`src/rtl/afisor_7seg_mux.sv`:
```
// Time-multiplexed common-anode 7-segment driver: shadow/display double buffer with
// frame-synchronous swap, guard slot per digit, optional hex glyphs and leading-zero blanking.
module afisor_7seg_mux #(
    parameter int unsigned DIGITS   = 4,
    parameter int unsigned SCAN_DIV = 50000,
    parameter bit          HEX_EN   = 1'b0,
    parameter bit          LZ_BLANK = 1'b1
) (
    input  logic                clk,
    input  logic                rst_n,
    input  logic                load,
    input  logic [4*DIGITS-1:0] value,
    input  logic [DIGITS-1:0]   dp,
    input  logic                enable,
    output logic [6:0]          seg_n,
    output logic                dp_n,
    output logic [DIGITS-1:0]   an_n,
    output logic                frame_done
);

    localparam int unsigned PW = (SCAN_DIV > 1) ? $clog2(SCAN_DIV) : 1;
    localparam int unsigned IW = (DIGITS > 1) ? $clog2(DIGITS) : 1;
    localparam int unsigned VW = 4 * DIGITS;
    localparam logic [PW-1:0] PMax   = PW'(SCAN_DIV - 1);
    localparam logic [IW-1:0] IdxMax = IW'(DIGITS - 1);

    logic [PW-1:0]     p_q, p_d;
    logic [IW-1:0]     idx_q, idx_d;
    logic [VW-1:0]     shadow_val_q, shadow_val_d;
    logic [DIGITS-1:0] shadow_dp_q, shadow_dp_d;
    logic [VW-1:0]     disp_val_q, disp_val_d;
    logic [DIGITS-1:0] disp_dp_q, disp_dp_d;
    logic [6:0]        seg_n_q, seg_n_d;
    logic              dp_n_q, dp_n_d;
    logic [DIGITS-1:0] an_n_q, an_n_d;
    logic              frame_done_q, frame_done_d;

    logic              p_last;
    logic              idx_last;
    logic              boundary;
    logic [3:0]        cur_nib;
    logic              cur_dp;
    logic              cur_blank;
    logic [DIGITS-1:0] an_sel;
    logic              lit;

    function automatic logic [6:0] seg_decode(input logic [3:0] nib);
        logic [6:0] s;
        case (nib)
            4'h0:    s = 7'b0000001;
            4'h1:    s = 7'b1001111;
            4'h2:    s = 7'b0010010;
            4'h3:    s = 7'b0000110;
            4'h4:    s = 7'b1001100;
            4'h5:    s = 7'b0100100;
            4'h6:    s = 7'b0100000;
            4'h7:    s = 7'b0001111;
            4'h8:    s = 7'b0000000;
            4'h9:    s = 7'b0000100;
            4'hA:    s = HEX_EN ? 7'b0001000 : 7'b1111111;
            4'hB:    s = HEX_EN ? 7'b1100000 : 7'b1111111;
            4'hC:    s = HEX_EN ? 7'b0110001 : 7'b1111111;
            4'hD:    s = HEX_EN ? 7'b1000010 : 7'b1111111;
            4'hE:    s = HEX_EN ? 7'b0110000 : 7'b1111111;
            default: s = HEX_EN ? 7'b0111000 : 7'b1111111;
        endcase
        return s;
    endfunction

    // Scan counters
    always_comb begin
        p_last   = (p_q == PMax);
        idx_last = (idx_q == IdxMax);
        boundary = p_last && idx_last;
        p_d      = p_last ? '0 : p_q + PW'(1);
        idx_d    = idx_q;
        if (p_last) begin
            idx_d = idx_last ? '0 : idx_q + IW'(1);
        end
    end

    // Double buffer; a load on the boundary cycle bypasses the shadow straight to display
    always_comb begin
        shadow_val_d = shadow_val_q;
        shadow_dp_d  = shadow_dp_q;
        disp_val_d   = disp_val_q;
        disp_dp_d    = disp_dp_q;
        if (load) begin
            shadow_val_d = value;
            shadow_dp_d  = dp;
        end
        if (boundary) begin
            disp_val_d = load ? value : shadow_val_q;
            disp_dp_d  = load ? dp    : shadow_dp_q;
        end
    end

    // Current digit select; upper_zero tracks "this nibble and all above are zero"
    always_comb begin
        logic upper_zero;
        upper_zero = 1'b1;
        cur_nib    = 4'h0;
        cur_dp     = 1'b0;
        cur_blank  = 1'b0;
        an_sel     = '0;
        for (int i = int'(DIGITS) - 1; i >= 0; i--) begin
            upper_zero = upper_zero && (disp_val_q[4*i +: 4] == 4'h0);
            if (idx_q == IW'(i)) begin
                cur_nib   = disp_val_q[4*i +: 4];
                cur_dp    = disp_dp_q[i];
                cur_blank = LZ_BLANK && (i != 0) && upper_zero;
                an_sel[i] = 1'b1;
            end
        end
    end

    // Registered pin drive; slot p=0 is the dark guard between digits
    always_comb begin
        lit          = enable && (p_q != '0);
        seg_n_d      = 7'h7F;
        dp_n_d       = 1'b1;
        an_n_d       = '1;
        frame_done_d = boundary;
        if (lit) begin
            an_n_d  = ~an_sel;
            dp_n_d  = ~cur_dp;
            seg_n_d = cur_blank ? 7'h7F : seg_decode(cur_nib);
        end
    end

    always_ff @(posedge clk or negedge rst_n) begin
        if (!rst_n) begin
            p_q          <= '0;
            idx_q        <= '0;
            shadow_val_q <= '0;
            shadow_dp_q  <= '0;
            disp_val_q   <= '0;
            disp_dp_q    <= '0;
            seg_n_q      <= 7'h7F;
            dp_n_q       <= 1'b1;
            an_n_q       <= '1;
            frame_done_q <= 1'b0;
        end else begin
            p_q          <= p_d;
            idx_q        <= idx_d;
            shadow_val_q <= shadow_val_d;
            shadow_dp_q  <= shadow_dp_d;
            disp_val_q   <= disp_val_d;
            disp_dp_q    <= disp_dp_d;
            seg_n_q      <= seg_n_d;
            dp_n_q       <= dp_n_d;
            an_n_q       <= an_n_d;
            frame_done_q <= frame_done_d;
        end
    end

    assign seg_n      = seg_n_q;
    assign dp_n       = dp_n_q;
    assign an_n       = an_n_q;
    assign frame_done = frame_done_q;

endmodule
```
`config.mk`:
```
export PLATFORM = ihp-sg13g2
export DESIGN_NAME = afisor_7seg_mux
export DESIGN_NICKNAME = d
export VERILOG_FILES = /design/src/rtl/afisor_7seg_mux.sv
export SDC_FILE = /design/constraint.sdc
export NUM_CORES = 1
export LEC_CHECK = 0
export BUFFER_PORTS_ARGS = -buffer_cell sg13g2_buf_2
export CAP_MARGIN = 20
export CORE_MARGIN = 20
export CORE_UTILIZATION = 50
export DETAILED_ROUTE_END_ITERATION = 8
export GPL_TIMING_DRIVEN = 0
export MAX_ROUTING_LAYER = Metal4
export PLACE_DENSITY = 0.7
export SETUP_SLACK_MARGIN = 0.05
export SYNTH_ARGS = -nofsm -noshare
export SYNTH_HDL_FRONTEND = slang
export SYNTH_SLANG_ARGS = --single-unit
```
`constraint.sdc`:
```
create_clock -name clk -period 2.41 [get_ports clk]
set_input_delay 0.241 -clock clk [delete_from_list [all_inputs] [get_ports clk]]
set_output_delay 0.241 -clock clk [all_outputs]
set_load 0.1 [all_outputs]
```
; ---- After elaboration in Yosys (flattened, before gate mapping)
; Memory sizes are Yosys's and may differ from the RTL's.
; Cells that the tools add are included.
[classes]
n_reduce_logical = 9
n_mux = 24
n_addsub = 2
bitwise = 2
n_eq_ne = 4
[ops]
columns = cell, n
row1 = $mux 16, 2
row2 = $mux 4, 6
row3 = $add 16x1->16 const B, 1
row4 = $eq 16x16->1 const B, 1
row5 = $reduce_bool 16->1, 1
row6 = $mux 7, 2
row7 = $mux 1, 13
row8 = $logic_not 4->1, 3
row9 = $eq 2x2->1 const B, 2
row10 = $logic_and 1x1->1, 4
row11 = $not 4->4, 1
row12 = $add 2x1->2 const B, 1
row13 = $eq 2x1->1 const B, 1
row14 = $logic_not 2->1, 1
row15 = $mux 2, 1
row16 = $not 1->1, 1
[totals]
out_inout_bits = 13
input_bits = 24
regBits = 71
rom_bits = 112
mem_count = 1
[mem_list]
columns = name, depth, word_bits, rd, rd_clocked_by_memory_dff, write_ports, line_no
row1 = (no name shown), 16, 7, 1, 0, 0, 49  ; case (nib)

; ---- Depth between registers and ports, before layout
; Gate-level depths: netlist (run 1).
; An unclocked memory read counts as a cell.
[logic_depth]
word_depth = 8
depth_mapped = 6
depth_no_buf = 4

; ---- Worst setup path before layout (run 1)
; Ideal clock, no wire load.
[synth_path]
path_kind = flip-flop to flip-flop
startpoint = reg p_q[0]
endpoint = reg disp_val_q[10]
path_slack_ns = 1.258
arrival_ns = 1.031
period_less_slack_ns = 1.152
stages_incl_launch_ff = 6
n_path_buf = 1
path_cell_list = dfrbpq_1 -> and4_1 -> nand3_1 -> nor4_2 -> buf_8 -> mux2_1
[synth_between]
elab_chain_cells = 2
[synth_rtl]
columns = item, line_no
row1 = start: declaration, 27  ; logic [PW-1:0] p_q, p_d;
row2 = start signal: assignment, 144  ; p_q <= p_d;
row3 = $eq 16x16->1, 72  ; p_last = (p_q == PMax);
row4 = $logic_and 1x1->1, 74  ; boundary = p_last && idx_last;
row5 = end signal: assignment, 148  ; disp_val_q <= disp_val_d;
row6 = end: declaration, 31  ; logic [VW-1:0] disp_val_q, disp_val_d;
; No other way between the ends.
; A chain may end at the register's enable or synchronous reset.

; ---- Final worst setup path (run 1)
[layout_path]
startpoint = reg idx_q[1]
endpoint = reg disp_val_q[0]
[layout_between]
elab_chain_cells = 2
[layout_rtl]
columns = item, line_no
row1 = start: declaration, 28  ; logic [IW-1:0] idx_q, idx_d;
row2 = start signal: assignment, 145  ; idx_q <= idx_d;
row3 = $eq 2x2->1, 73  ; idx_last = (idx_q == IdxMax);
row4 = $logic_and 1x1->1, 74
row5 = net boundary, 40  ; logic boundary;
; The timed path passes the listed nets, and every way through them passes these cells.

==> reports/results.md, run 1 <==
| Group | Item | Value |
| --- | --- | --- |
| outcome | Status | complete, but fails checks |
| outcome | Violated checks | max-fanout violations |
| clock network | Count of clock tree sinks | 71 |
| power | Flop pwr share | 63.9% |
| logic synthesis | Count of synthesis-stage warnings from yosys | 1 |
| logic synthesis | Syn nets | 269 |
| power | Peak ir drop on the vdd network | 3100 uV |
| sta | Max Transition Viols Final | 0 |
| clock network | TritonCTS Buffers | 17 |
| logic synthesis | Register bit total from synthesis | 71 |
| final layout | Fraction of layout instances using a drive strength above 1 | 18.7% |
| sta | Finish-stage setup viols | 0 |
| routing | ANT nets after route | 0 |
| setup path | Data required time of the critical path | 2620 ps |
| clock network | Clock-pin slew on the worst setup and hold paths | 30 ps |
| sta | Transition time at the pin with the least slew margin | 334 ps |
| logic synthesis | Synthesized instance count | 245 |
| setup path | Critical R2R Launch | idx_q[1]$_DFFE_PN0P_ |
| final layout | Post-route design area | 6590 um^2 |
| power | Proportion of total power due to net switching | 14.7% |
| die | DIE AREA | 21500 um^2 |
| logic synthesis | Share of the yosys chip area belonging to registers | 61.2% |
| sta | Final Critical Period | 1840 ps |
| routing | Avg WL per Cell | 25.8 um |
| power | Power share of the clock group | 32.4% |
| placed design | Detailed-placement wirelength estimate | 6260 um |
| final layout | Area Growth Syn to Fin | 15.9% |
| routing | Final wirelength | 8420 um |
| routing | DRC | 0 |
| routing | Vias per Instance | 6.11 |
| sta | Worst relative slew slack | 86.7% |
| routing | Drt initial violations | 47 |
| sta | Post-route fraction of the period consumed by the critical path | 76.5% |
| die | Die Width | 147 um |
| grt | Antenna violations before repair | 0 |
| setup path | Path depth of the worst reg2reg path | 7 |
| placed design | Total placed cells including tap cells | 300 |
| power | Combinational fraction of design power | 3.7% |
| min path | Cell depth of the worst hold path | 2 |
| setup path | Highest fanout seen on the critical path | 8 |
| die | Floorplan core area | 10800 um^2 |
| routing | Routed vias | 1991 |
| final layout | Flip-flop and latch area | 3480 um^2 |
| logic synthesis | Post-synth design cell area | 5690 um^2 |
| placed design | Routability-driven placement congestion ratio | 0.596 |
| sta | Hold Vio Cnt, Final | 0 |
| logic synthesis | Count of unique library cells instantiated by Yosys | 30 |
| sta | Max Clock Skew | 2.67 ps |
| clock network | Clock latency at the later pin of the worst-skew pair | 330 ps |
| clock network | Total of cells resized after clock tree synthesis | 0 |
| power | Pwr/cell area | 385 nW/um^2 |
| sta | Top achievable clock speed | 542 MHz |
| final layout | Highest-count cells in the layout ignoring fill and taps | sg13g2_dfrbpq_1, sg13g2_mux2_1, sg13g2_buf_2 |
| grt | Remaining global-route overflow | 0 |
| clock network | Depth of the CTS H-tree | 4 |
| setup path | FF-to-FF setup slack | 570 ps |
| final layout | Final net count | 343 |
| placed design | Cell Area, Placed | 6150 um^2 |
| final layout | Combined area of the multi-input logic cells | 1970 um^2 |
| logic synthesis | Leading register cell type out of synthesis | sg13g2_dfrbpq_1 |
| grt | Pin count of the biggest net entering global routing | 17 |
| routing | 1st-pass router iterations | 4 |
| sta | Setup repair after global routing missed its margin | no |
| min path | Worst Hold Endpoint | shadow_dp_q[3]$_DFF_PN0_ |
| die | Tapcell count | 0 |
| grt | Overall global routing resource usage | 7.97% |
| run | Max-cap violations | 0 |
| setup path | WP data arrival | 2060 ps |
| min path | Beginning of the worst hold path | dp[3] |
| die | Die height | 147 um |
| final layout | Non-filler cells in the finished layout | 326 |
| setup path | Critical register-to-register path endpoint | disp_val_q[0]$_DFFE_PN0P_ |
| power | Leakage | 0.306 uW |
| grt | Via count of the first global-routing pass | 2128 |
| final layout | Number of fill cells in the layout | 534 |
| clock network | Library cell used as clock root buffer | sg13g2_buf_4 |
| clock network | TritonCTS clock tree | built |
| clock network | Post-CTS Repair Setup Buffers | 0 |
| die | Starting Density | 52.5% |
| setup path | Startpoint type of the worst setup path | register |
| setup path | Crit Path Category | reg2reg |
| die | Core Rows | 27 |
| power | Cell-internal power | 2170 uW |
| logic synthesis | Mean cell area of the mapped netlist | 23.2 um^2 |
| sta | Setup_tns | 0 ps |
| grt | Wire length of the first global-routing pass | 13400 um |
| clock network | Buffer depth of the longest clock path | 2 |
| die | I/O pin count | 37 |
| placed design | Count of buffers inserted at the top-level ports | 35 |
| min path | Path class of the lowest-slack min-delay path | in2reg |
| setup path | Sort of element at the end of the critical path | register |
| final layout | Most common library cell in the layout ignoring fill and taps | sg13g2_dfrbpq_1 |
| sta | Number of max-fanout violations in the final report | 1 |
| clock network | Post-CTS Hold Fix Bufs | 0 |
| power | Net switching power figure | 374 uW |
| final layout | Total inserted antenna cells | 0 |
==> through the flow <==
step           setup WS (ps)  util (%)  total power [uW]  hold WS [ps]
3_3_place_gp            1080      55.5              1730           283
3_5_place_dp             592      56.8              1730           290
5_1_grt                  468      60.9              2610          85.3
6_report                 567      60.9              2540           117
2_1_floorplan           1260         -              1690           271
4_1_cts                  554      60.9              2560           102
==> flip-flops by register name, summed over array words and instances, names as in the netlist <==
register and flops:
idx_q 2, disp_val_q 16, frame_done 1, shadow_val_q 16
p_q 16, shadow_dp_q 4, disp_dp_q 4, an_n 4
dp_n 1, seg_n 7
==> cell type report <==
type	count	area share, %
Inverter	20	1.65
Multi-Input combinational cell	142	29.8
Clock buffer	17	5.95
Clock inverter	9	0.743
Sequential cell	71	52.8
Buffer	12	2.04
Timing Repair Buffer	55	7.02
==> cell families (layout without fill, tap and decap cells) <==
family,after synthesis,in the layout,synth area share [%]
flip-flops,71,71,61.2
AND/OR/NAND/NOR,62,62,10.7
multiplexers,46,46,16.4
buffers and inverters,32,113,4.28
AO/OA/AOI/OAI,18,18,3.32
XOR/XNOR,16,16,4.08
==> synth_stat cells (5+ instances only) <==
library cell      n  share of area (%)
sg13g2_xnor2_1   13                3.3
sg13g2_o21ai_1    5               0.80
sg13g2_and2_1     5               0.80
sg13g2_nor3_1     9                1.4
sg13g2_buf_1      5               0.64
sg13g2_a21oi_1    6               0.96
sg13g2_mux2_1    41                 13
sg13g2_nand3_1    6               0.96
sg13g2_inv_1     20                1.9
sg13g2_mux4_1     5                3.4
sg13g2_dfrbpq_1  71                 61
sg13g2_nand2_1    9                1.1
sg13g2_nor2_1     8                1.0
sg13g2_nor2b_1    5               0.80
==> routing by layer <==
metal	share of wire, %	wire length (um)	vias up	GRT usage (%)
Metal2	53	4430	892	13.8
Metal5	0	0	-	-
Metal4	1.3	108	0	0
Metal3	46	3880	26	9.58
Metal1	-	-	1073	-
==> power groups by stage <==
stage               clock network [uW]  registers, uW  logic [uW]
detailed placement                   0           1640        95.4
CTS                                836           1620        96.8
global placement                     0           1640        89.7
floorplan                            0           1640        53.5
finish                             823           1620        94.9
global route                       880           1620         103
==> worst max-delay path, cell delays in order, from the launching register on <==
cell             delay, ps
sg13g2_dfrbpq_1        170
sg13g2_buf_4            90
sg13g2_buf_1           270
sg13g2_nand2_1         220
sg13g2_nor4_2          350
sg13g2_buf_8           160
sg13g2_buf_1           230
sg13g2_mux2_1          220
==> worst max path at each step <==
stage / to / depth (start not counted) / start
4_1_cts: disp_val_q[0]$_DFFE_PN0P_ / 7 / idx_q[1]$_DFFE_PN0P_
3_5_place_dp: disp_dp_q[1]$_DFFE_PN0P_ / 7 / idx_q[1]$_DFFE_PN0P_
2_1_floorplan: disp_val_q[10]$_DFFE_PN0P_ / 5 / p_q[0]$_DFF_PN0_
6_report: disp_val_q[0]$_DFFE_PN0P_ / 7 / idx_q[1]$_DFFE_PN0P_
3_3_place_gp: disp_val_q[0]$_DFFE_PN0P_ / 5 / p_q[0]$_DFF_PN0_
5_1_grt: disp_val_q[0]$_DFFE_PN0P_ / 7 / idx_q[1]$_DFFE_PN0P_
Power figures use the tool's default switching activity.
==> inputs of run 2 (changes only) <==
- ABC_AREA: unset -> 1
- PLACE_DENSITY: 0.7 -> 0.74
- clock period: 2.41 -> 1.67 ns (I/O delays scaled with it)
==> run 2 against run 1 <==
Compared with the run above: the run still ends with max-fanout violations unresolved; sequential power increased by 43%; cell area is 2.0% lower; worst hold slack lost 80 ps; register-to-register slack worse by 400 ps; critical path depth rose by 3; cell count grew 8.3%; critical path type unchanged; largest power group unchanged; highest routed layer unchanged.
==> reports/results.md, run 2 <==
| Group | Item | Value | Change |
| --- | --- | --- | --- |
| logic synthesis | Count of synthesis-stage warnings from yosys | 1 | unchanged |
| placed design | Detailed-placement wirelength estimate | 6310 um | was 6260 um |
| die | Starting Density | 53.2% | was 52.5% |
| setup path | Worst path max stage delay | 210 ps | was 350 ps |
| routing | Wire length on Metal4 | 196 um | was 108 um |
| sta | Top achievable clock speed | 666 MHz | was 542 MHz |
| routing | ANT nets after route | 0 | unchanged |
| logic synthesis | Mean cell area of the mapped netlist | 20.5 um^2 | was 23.2 um^2 |
| final layout | Total inserted antenna cells | 0 | unchanged |
| die | Tapcell count | 0 | unchanged |
| final layout | Highest-count cells in the layout ignoring fill and taps | sg13g2_dfrbpq_1, sg13g2_inv_1, sg13g2_buf_2 | was sg13g2_dfrbpq_1, sg13g2_mux2_1, sg13g2_buf_2 |
| grt | Pin count of the biggest net entering global routing | 17 | unchanged |
| power | Pwr/cell area | 564 nW/um^2 | was 385 nW/um^2 |
| die | Die height | 144 um | was 147 um |
| sta | Hold Vio Cnt, Final | 0 | unchanged |
| routing | DRC | 0 | unchanged |
| logic synthesis | Register bit total from synthesis | 71 | unchanged |
| outcome | Violated checks | max-fanout violations | unchanged |
| logic synthesis | Dominant cell by count in the synthesized netlist | sg13g2_dfrbpq_1 | unchanged |
| clock network | TritonCTS Buffers | 17 | unchanged |
| final layout | Most common library cell in the layout ignoring fill and taps | sg13g2_dfrbpq_1 | unchanged |
| power | Post-layout total power | 3640 uW | was 2540 uW |
| setup path | List of cells traversed by the critical path | inv_2 -> nor3_2 -> buf_1 -> nand4_1 -> nor3_2 -> nand3_1 -> nor3_2 -> nand3_1 -> nand3_1 -> nand2_1 | was buf_4 -> buf_1 -> nand2_1 -> nor4_2 -> buf_8 -> buf_1 -> mux2_1 |
| power | Leakage | 0.276 uW | was 0.306 uW |
| logic synthesis | Syn nets | 288 | was 269 |
| clock network | Depth of the CTS H-tree | 4 | unchanged |
| setup path | Data required time of the critical path | 1890 ps | was 2620 ps |
| logic synthesis | Most area-consuming cells after synthesis | sg13g2_dfrbpq_1, sg13g2_mux2_1, sg13g2_inv_1, sg13g2_nand2_1, sg13g2_o21ai_1 | was sg13g2_dfrbpq_1, sg13g2_mux2_1, sg13g2_mux4_1, sg13g2_xnor2_1, sg13g2_inv_1 |
| clock network | Buffer depth of the longest clock path | 2 | unchanged |
| clock network | Count of clock tree sinks | 71 | unchanged |
| min path | Path class of the lowest-slack min-delay path | in2reg | unchanged |
| final layout | Combined area of the multi-input logic cells | 1700 um^2 | was 1970 um^2 |
| sta | Max Clock Skew | 2.93 ps | was 2.67 ps |
| die | DIE AREA | 20800 um^2 | was 21500 um^2 |
| logic synthesis | Synthesized instance count | 264 | was 245 |
| logic synthesis | Top-area cell type share of the netlist area | 64.1% | was 61.2% |
| logic synthesis | Post-synth design cell area | 5430 um^2 | was 5690 um^2 |
| final layout | Number of fill cells in the layout | 487 | was 534 |
| setup path | Sort of element at the end of the critical path | register | unchanged |
| logic synthesis | Top cells by instance count after synthesis | sg13g2_dfrbpq_1, sg13g2_inv_1, sg13g2_mux2_1 | was sg13g2_dfrbpq_1, sg13g2_mux2_1, sg13g2_inv_1 |
| routing | Drt initial violations | 85 | was 47 |
| routing | Routed length on Metal2 | 4410 um | was 4430 um |
| final layout | Post-route design area | 6460 um^2 | was 6590 um^2 |
| grt | Wire length of the first global-routing pass | 13700 um | was 13400 um |
| setup path | Cell type group with the largest total delay on the critical path | simple AND/OR/NAND/NOR gates | was buffers and inverters |
| clock network | TritonCTS clock tree | built | unchanged |
| logic synthesis | Leading register cell type out of synthesis | sg13g2_dfrbpq_1 | unchanged |
| power | Peak ir drop on the vdd network | 7920 uV | was 3100 uV |
| final layout | Share of the core filled with cells | 63.4% | was 60.9% |
| run | Max-cap violations | 0 | unchanged |
| setup path | FF-to-FF setup slack | 170 ps | was 570 ps |
| setup path | WP data arrival | 1720 ps | was 2060 ps |
| die | Die Width | 144 um | was 147 um |
| routing | Final wirelength | 8620 um | was 8420 um |
| grt | Via count of the first global-routing pass | 2255 | was 2128 |
| grt | Remaining global-route overflow | 0 | unchanged |
| outcome | Status | complete, but fails checks | unchanged |
| setup path | Startpoint type of the worst setup path | register | unchanged |
| die | Core Rows | 26 | was 27 |
| clock network | Library cell used as clock root buffer | sg13g2_buf_4 | unchanged |
| logic synthesis | Most area-hungry cell type in the Yosys netlist | sg13g2_dfrbpq_1 | unchanged |
| sta | Number of max-fanout violations in the final report | 1 | unchanged |
| final layout | Final net count | 370 | was 343 |
| placed design | Cell Area, Placed | 5870 um^2 | was 6150 um^2 |
| final layout | Registers with the most flip-flops | disp_val_q (16), p_q (16), shadow_val_q (16) | unchanged |
| logic synthesis | Share of the yosys chip area belonging to registers | 64.1% | was 61.2% |
| placed design | Count of buffers inserted at the top-level ports | 35 | unchanged |
| clock network | Post-CTS Hold Fix Bufs | 0 | unchanged |
| die | Floorplan core area | 10200 um^2 | was 10800 um^2 |
| final layout | Fraction of layout instances using a drive strength above 1 | 19.3% | was 18.7% |
| setup path | Crit path buf inv count | 2 | was 4 |
| grt | Overall global routing resource usage | 8.21% | was 7.97% |
| routing | 1st-pass router iterations | 4 | unchanged |
| final layout | Flip-flop and latch area | 3480 um^2 | about the same |
| routing | Avg WL per Cell | 24.4 um | was 25.8 um |
| routing | Routed vias | 2078 | was 1991 |
| placed design | Routability-driven placement congestion ratio | 0.644 | was 0.596 |
| setup path | Cell type of the slowest stage on the worst timing path | sg13g2_dfrbpq_1 | was sg13g2_nor4_2 |
| routing | Vias per Instance | 5.89 | was 6.11 |
| sta | Max Transition Viols Final | 0 | unchanged |
| die | I/O pin count | 37 | unchanged |
| logic synthesis | Count of unique library cells instantiated by Yosys | 20 | was 30 |
| setup path | Crit Path Category | reg2reg | unchanged |
| sta | Final Critical Period | 1500 ps | was 1840 ps |
| clock network | Clock-pin slew on the worst setup and hold paths | 30 ps | about the same |
| setup path | Highest fanout seen on the critical path | 5 | was 8 |
| sta | Finish-stage setup viols | 0 | unchanged |
| sta | Post-route fraction of the period consumed by the critical path | 89.9% | was 76.5% |
| routing | Metal3 wire length | 4020 um | was 3880 um |
| sta | Worst relative slew slack | 85.7% | was 86.7% |
| grt | Antenna violations before repair | 0 | unchanged |
| sta | Setup_tns | 0 ps | unchanged |
| clock network | Clock latency at the later pin of the worst-skew pair | 330 ps | about the same |
| sta | Transition time at the pin with the least slew margin | 357 ps | was 334 ps |
| final layout | Area Growth Syn to Fin | 19.0% | was 15.9% |
[run 2: changes by cell type in the layout (fill, tap and decap cells not counted), sizes merged, moves of 4 or more]
| cell | change |
|---|---|
| xnor2 | -6 |
| a21oi | +5 |
| nor2b | +4 |
| o21ai | +10 |
| nor2 | +8 |
| or4 | -4 |
| and2 | -5 |
| mux2 | -7 |
| inv | +18 |
| nand2 | +11 |
| mux4 | -5 |
[run 2: per-layer routing]
layer | GRT usage (%) | share of wire (%) | vias up
Metal5 | - | 0 | -
Metal4 | 0.0438 | 2.3 | 0
Metal3 | 9.95 | 47 | 43
Metal2 | 14.1 | 51 | 926
Metal1 | - | - | 1109
[run 2: cells by family after synthesis]
logic type | count (synthesis) | synth area share [%]
XOR/XNOR | 7 | 1.87
flip-flops | 71 | 64.1
multiplexers | 34 | 11.4
AND/OR/NAND/NOR | 75 | 12.2
AO/OA/AOI/OAI | 32 | 5.62
buffers and inverters | 45 | 4.82
[run 2: per-stage QoR]
step           hold slack (ps)  instances  setup WS [ps]
2_1_floorplan              249        264            301
3_3_place_gp               259        299            112
3_5_place_dp               264        316           -271
4_1_cts                   29.0        345           59.8
5_1_grt                   13.8        353          -12.5
6_report                  37.2        353            168
[run 2: layout make-up]
class,count,share of cell area (%)
buffer,7,0.956
clock buffer,17,6.07
clock inverter,9,0.759
inverter,38,3.23
multi-input combinational,148,26.3
sequential,71,54.0
timing repair buffer,63,8.68
[run 2: where the power goes]
group          internal (uW)  total (uW)  switching, uW
registers               2310        2320           8.77
clock network            737        1180            447
logic                   53.7         138           83.9
total                   3100        3640            540
[run 2: final timing paths]
check	from	end	depth (start not counted)
min in group asynchronous	rst_n	p_q[8]$_DFF_PN0_	3
max reg2reg	p_q[2]$_DFF_PN0_	p_q[15]$_DFF_PN0_	10
max in group asynchronous	rst_n	shadow_dp_q[1]$_DFF_PN0_	5
min	value[13]	shadow_val_q[13]$_DFF_PN0_	2
max	p_q[2]$_DFF_PN0_	p_q[15]$_DFF_PN0_	10
min reg2reg	p_q[0]$_DFF_PN0_	p_q[0]$_DFF_PN0_	1
[run 2: what timing repair did]
item	CTS	global route
endpoints found under the setup margin	15	16
gates resized for setup	5	11
setup buffers	3	8
pin swaps	2	8
==> inputs of run 3 (changes only) <==
- CTS_BUF_LIST: unset -> sg13g2_buf_4 sg13g2_buf_8
- HOLD_SLACK_MARGIN: unset -> 0.12
- clock period: 1.67 -> 1.3 ns (I/O delays scaled with it)
==> run 3 against run 2 <==
Compared with the run above: first-iteration DRC count rose by 40%; the flow finishes with violations (max-fanout violations, negative setup slack); critical endpoint is now disp_dp_q[1]$_DFFE_PN0P_; die area stayed put; fmax rose by 12%.
==> reports/results.md, run 3 (synthesized netlist as in run 2, its figures left out) <==
| Group | Item | Value | Change |
| --- | --- | --- | --- |
| grt | Antenna violations before repair | 0 | unchanged |
| routing | Highest metal used | Metal4 | unchanged |
| final layout | Most common library cell in the layout ignoring fill and taps | sg13g2_dfrbpq_1 | unchanged |
| power | Leakage | 0.234 uW | was 0.276 uW |
| setup path | WP data arrival | 1560 ps | was 1720 ps |
| final layout | Total inserted antenna cells | 0 | unchanged |
| outcome | Status | complete, but fails checks | unchanged |
| setup path | Highest fanout seen on the critical path | 8 | was 5 |
| clock network | Count of clock tree sinks | 71 | unchanged |
| placed design | Routability-driven placement congestion ratio | 0.627 | was 0.644 |
| min path | Beginning of the worst hold path | load | was value[13] |
| routing | ANT nets after route | 0 | unchanged |
| setup path | Path depth of the worst reg2reg path | 12 | was 10 |
| setup path | Data required time of the critical path | 1520 ps | was 1890 ps |
| routing | Drt initial violations | 119 | was 85 |
| sta | Max Clock Skew | 5.69 ps | was 2.93 ps |
| final layout | Share of the core filled with cells | 74.6% | was 63.4% |
| setup path | Critical register-to-register path endpoint | disp_dp_q[1]$_DFFE_PN0P_ | was p_q[15]$_DFF_PN0_ |
| die | Die height | 144 um | unchanged |
| sta | Post-route fraction of the period consumed by the critical path | 103% | was 89.9% |
| final layout | Number of fill cells in the layout | 403 | was 487 |
| min path | Cell depth of the worst hold path | 3 | was 2 |
| clock network | Clock-pin slew on the worst setup and hold paths | 30 ps | about the same |
| outcome | Violated checks | max-fanout violations, negative setup slack | was max-fanout violations |
| routing | Routed vias | 2362 | was 2078 |
| placed design | Detailed-placement wirelength estimate | 6400 um | was 6310 um |
| sta | Top achievable clock speed | 747 MHz | was 666 MHz |
| routing | Avg WL per Cell | 25.4 um | was 24.4 um |
| sta | Transition time at the pin with the least slew margin | 275 ps | was 357 ps |
| clock network | Library cell used as clock root buffer | sg13g2_buf_4 | unchanged |
| sta | Number of max-fanout violations in the final report | 1 | unchanged |
| routing | 1st-pass router iterations | 4 | unchanged |
| die | I/O pin count | 37 | unchanged |
| power | Pwr/cell area | 632 nW/um^2 | was 564 nW/um^2 |
| die | Tapcell count | 0 | unchanged |
| grt | Remaining global-route overflow | 0 | unchanged |
| final layout | Highest-count cells in the layout ignoring fill and taps | sg13g2_dfrbpq_1, sg13g2_buf_2, sg13g2_inv_1 | was sg13g2_dfrbpq_1, sg13g2_inv_1, sg13g2_buf_2 |
| sta | Finish-stage setup viols | 11 | was 0 |
| placed design | Count of buffers inserted at the top-level ports | 35 | unchanged |
| sta | Worst relative slew slack | 89.0% | was 85.7% |
| final layout | Fraction of layout instances using a drive strength above 1 | 30.0% | was 19.3% |
| grt | Pin count of the biggest net entering global routing | 17 | unchanged |
| setup path | List of cells traversed by the critical path | inv_2 -> nor3_2 -> buf_1 -> and3_1 -> buf_8 -> inv_8 -> nor2_2 -> buf_8 -> buf_16 -> buf_16 -> buf_16 -> mux2_1 | was inv_2 -> nor3_2 -> buf_1 -> nand4_1 -> nor3_2 -> nand3_1 -> nor3_2 -> nand3_1 -> nand3_1 -> nand2_1 |
| power | Peak ir drop on the vdd network | 6920 uV | was 7920 uV |
| clock network | Depth of the CTS H-tree | 4 | unchanged |
| die | Starting Density | 53.2% | unchanged |
| grt | Overall global routing resource usage | 9.64% | was 8.21% |
| setup path | Worst path max stage delay | 190 ps | was 210 ps |
| routing | Routed length on Metal2 | 5830 um | was 4410 um |
| run | Max-cap violations | 0 | unchanged |
| sta | Hold_ws | 147 ps | was 37.2 ps |
| routing | Final wirelength | 10500 um | was 8620 um |
| final layout | Registers with the most flip-flops | disp_val_q (16), p_q (16), shadow_val_q (16) | unchanged |
| grt | Wire length of the first global-routing pass | 16100 um | was 13700 um |
| sta | Worst path setup slack after routing | -38.6 ps | was 168 ps |
| min path | Worst Hold Endpoint | disp_val_q[3]$_DFFE_PN0P_ | was shadow_val_q[13]$_DFF_PN0_ |
| final layout | Area Growth Syn to Fin | 40.2% | was 19.0% |
| power | Post-layout total power | 4810 uW | was 3640 uW |
| sta | Final Critical Period | 1340 ps | was 1500 ps |
| setup path | Most used cell along the critical path | sg13g2_buf_16 |  |
| routing | Wire length on Metal4 | 228 um | was 196 um |
| min path | Path class of the lowest-slack min-delay path | in2reg | unchanged |
| setup path | Critical R2R Launch | p_q[2]$_DFF_PN0_ | unchanged |
| die | DIE AREA | 20800 um^2 | unchanged |
| clock network | TritonCTS clock tree | built | unchanged |
| die | Floorplan core area | 10200 um^2 | unchanged |
| routing | Metal3 wire length | 4430 um | was 4020 um |
| setup path | Startpoint type of the worst setup path | register | unchanged |
| die | Die Width | 144 um | unchanged |
| final layout | Final net count | 424 | was 370 |
| routing | Vias per Instance | 5.72 | was 5.89 |
| sta | Hold Vio Cnt, Final | 0 | unchanged |
| die | Core Rows | 26 | unchanged |
| setup path | Cell type of the slowest stage on the worst timing path | sg13g2_dfrbpq_2 | was sg13g2_dfrbpq_1 |
| sta | Setup repair after global routing missed its margin | yes |  |
| setup path | FF-to-FF setup slack | -40 ps | was 170 ps |
| setup path | Crit Path Category | reg2reg | unchanged |
| clock network | Buffer depth of the longest clock path | 2 | unchanged |
| sta | Max Transition Viols Final | 0 | unchanged |
| setup path | Sort of element at the end of the critical path | register | unchanged |
| clock network | Clock latency at the later pin of the worst-skew pair | 340 ps | was 330 ps |
| clock network | TritonCTS Buffers | 17 | unchanged |
| routing | DRC | 0 | unchanged |
| grt | Via count of the first global-routing pass | 2546 | was 2255 |
## run 3: changes by cell type in the layout (fill, tap and decap cells not counted), sizes merged
cell,change
buf,+29
dlygate4sd3,+25
inv,+6
## run 3: cell type report
class	count	area [um^2]	area share [%]
buffer	7	161	2.12
clock buffer	17	392	5.15
clock inverter	15	81.6	1.07
inverter	38	236	3.10
multi-input combinational	148	1790	23.6
sequential	71	3500	46.0
timing repair buffer	117	1440	18.9
## run 3: per-layer routing
| layer | global-route usage, % | vias up |
|---|---|---|
| Metal1 | - | 1227 |
| Metal2 | 17.4 | 1091 |
| Metal3 | 10.8 | 44 |
| Metal4 | 0.351 | 0 |
| Metal5 | - | - |
## run 3: worst max path at each step
stage | startpoint | end | slack (ps) | cells after the start
after global placement | p_q[0]$_DFF_PN0_ | p_q[15]$_DFF_PN0_ | -230 | 9
after global routing | p_q[0]$_DFF_PN0_ | p_q[15]$_DFF_PN0_ | -160 | 9
after floorplan | p_q[0]$_DFF_PN0_ | p_q[15]$_DFF_PN0_ | -60 | 9
after CTS | p_q[1]$_DFF_PN0_ | p_q[15]$_DFF_PN0_ | -60 | 9
after detailed placement | p_q[0]$_DFF_PN0_ | disp_val_q[14]$_DFFE_PN0P_ | -580 | 11
final | p_q[2]$_DFF_PN0_ | disp_dp_q[1]$_DFFE_PN0P_ | -40 | 12
## run 3: what timing repair did
action	4_1_cts	5_1_grt
setup endpoints to repair	32	39
hold buffers	25	0
resized for setup	57	28
endpoints found under the hold margin	41	0
pin swaps	16	12
setup buffers	36	14
## run 3: critical path, delay by kind of cell, from the launching register on
family / cells / cell delay [ps]
flops: 1 / 190
buf+inv: 8 / 560
mux: 1 / 150
simple gates: 3 / 320
## run 3: metrics by stage
step	cells	cell area (um^2)	TNS, ps	setup slack, ps
2_1_floorplan	264	5450	-104	-58.3
3_3_place_gp	299	5770	-1460	-232
3_5_place_dp	316	5890	-9760	-582
4_1_cts	408	7440	-440	-57.1
5_1_grt	413	7600	-2100	-163
6_report	413	7600	-343	-38.6
## run 3: where the power goes
part / internal [uW] / switching, uW
registers: 2970 / 13.9
clock network: 962 / 617
logic: 118 / 121
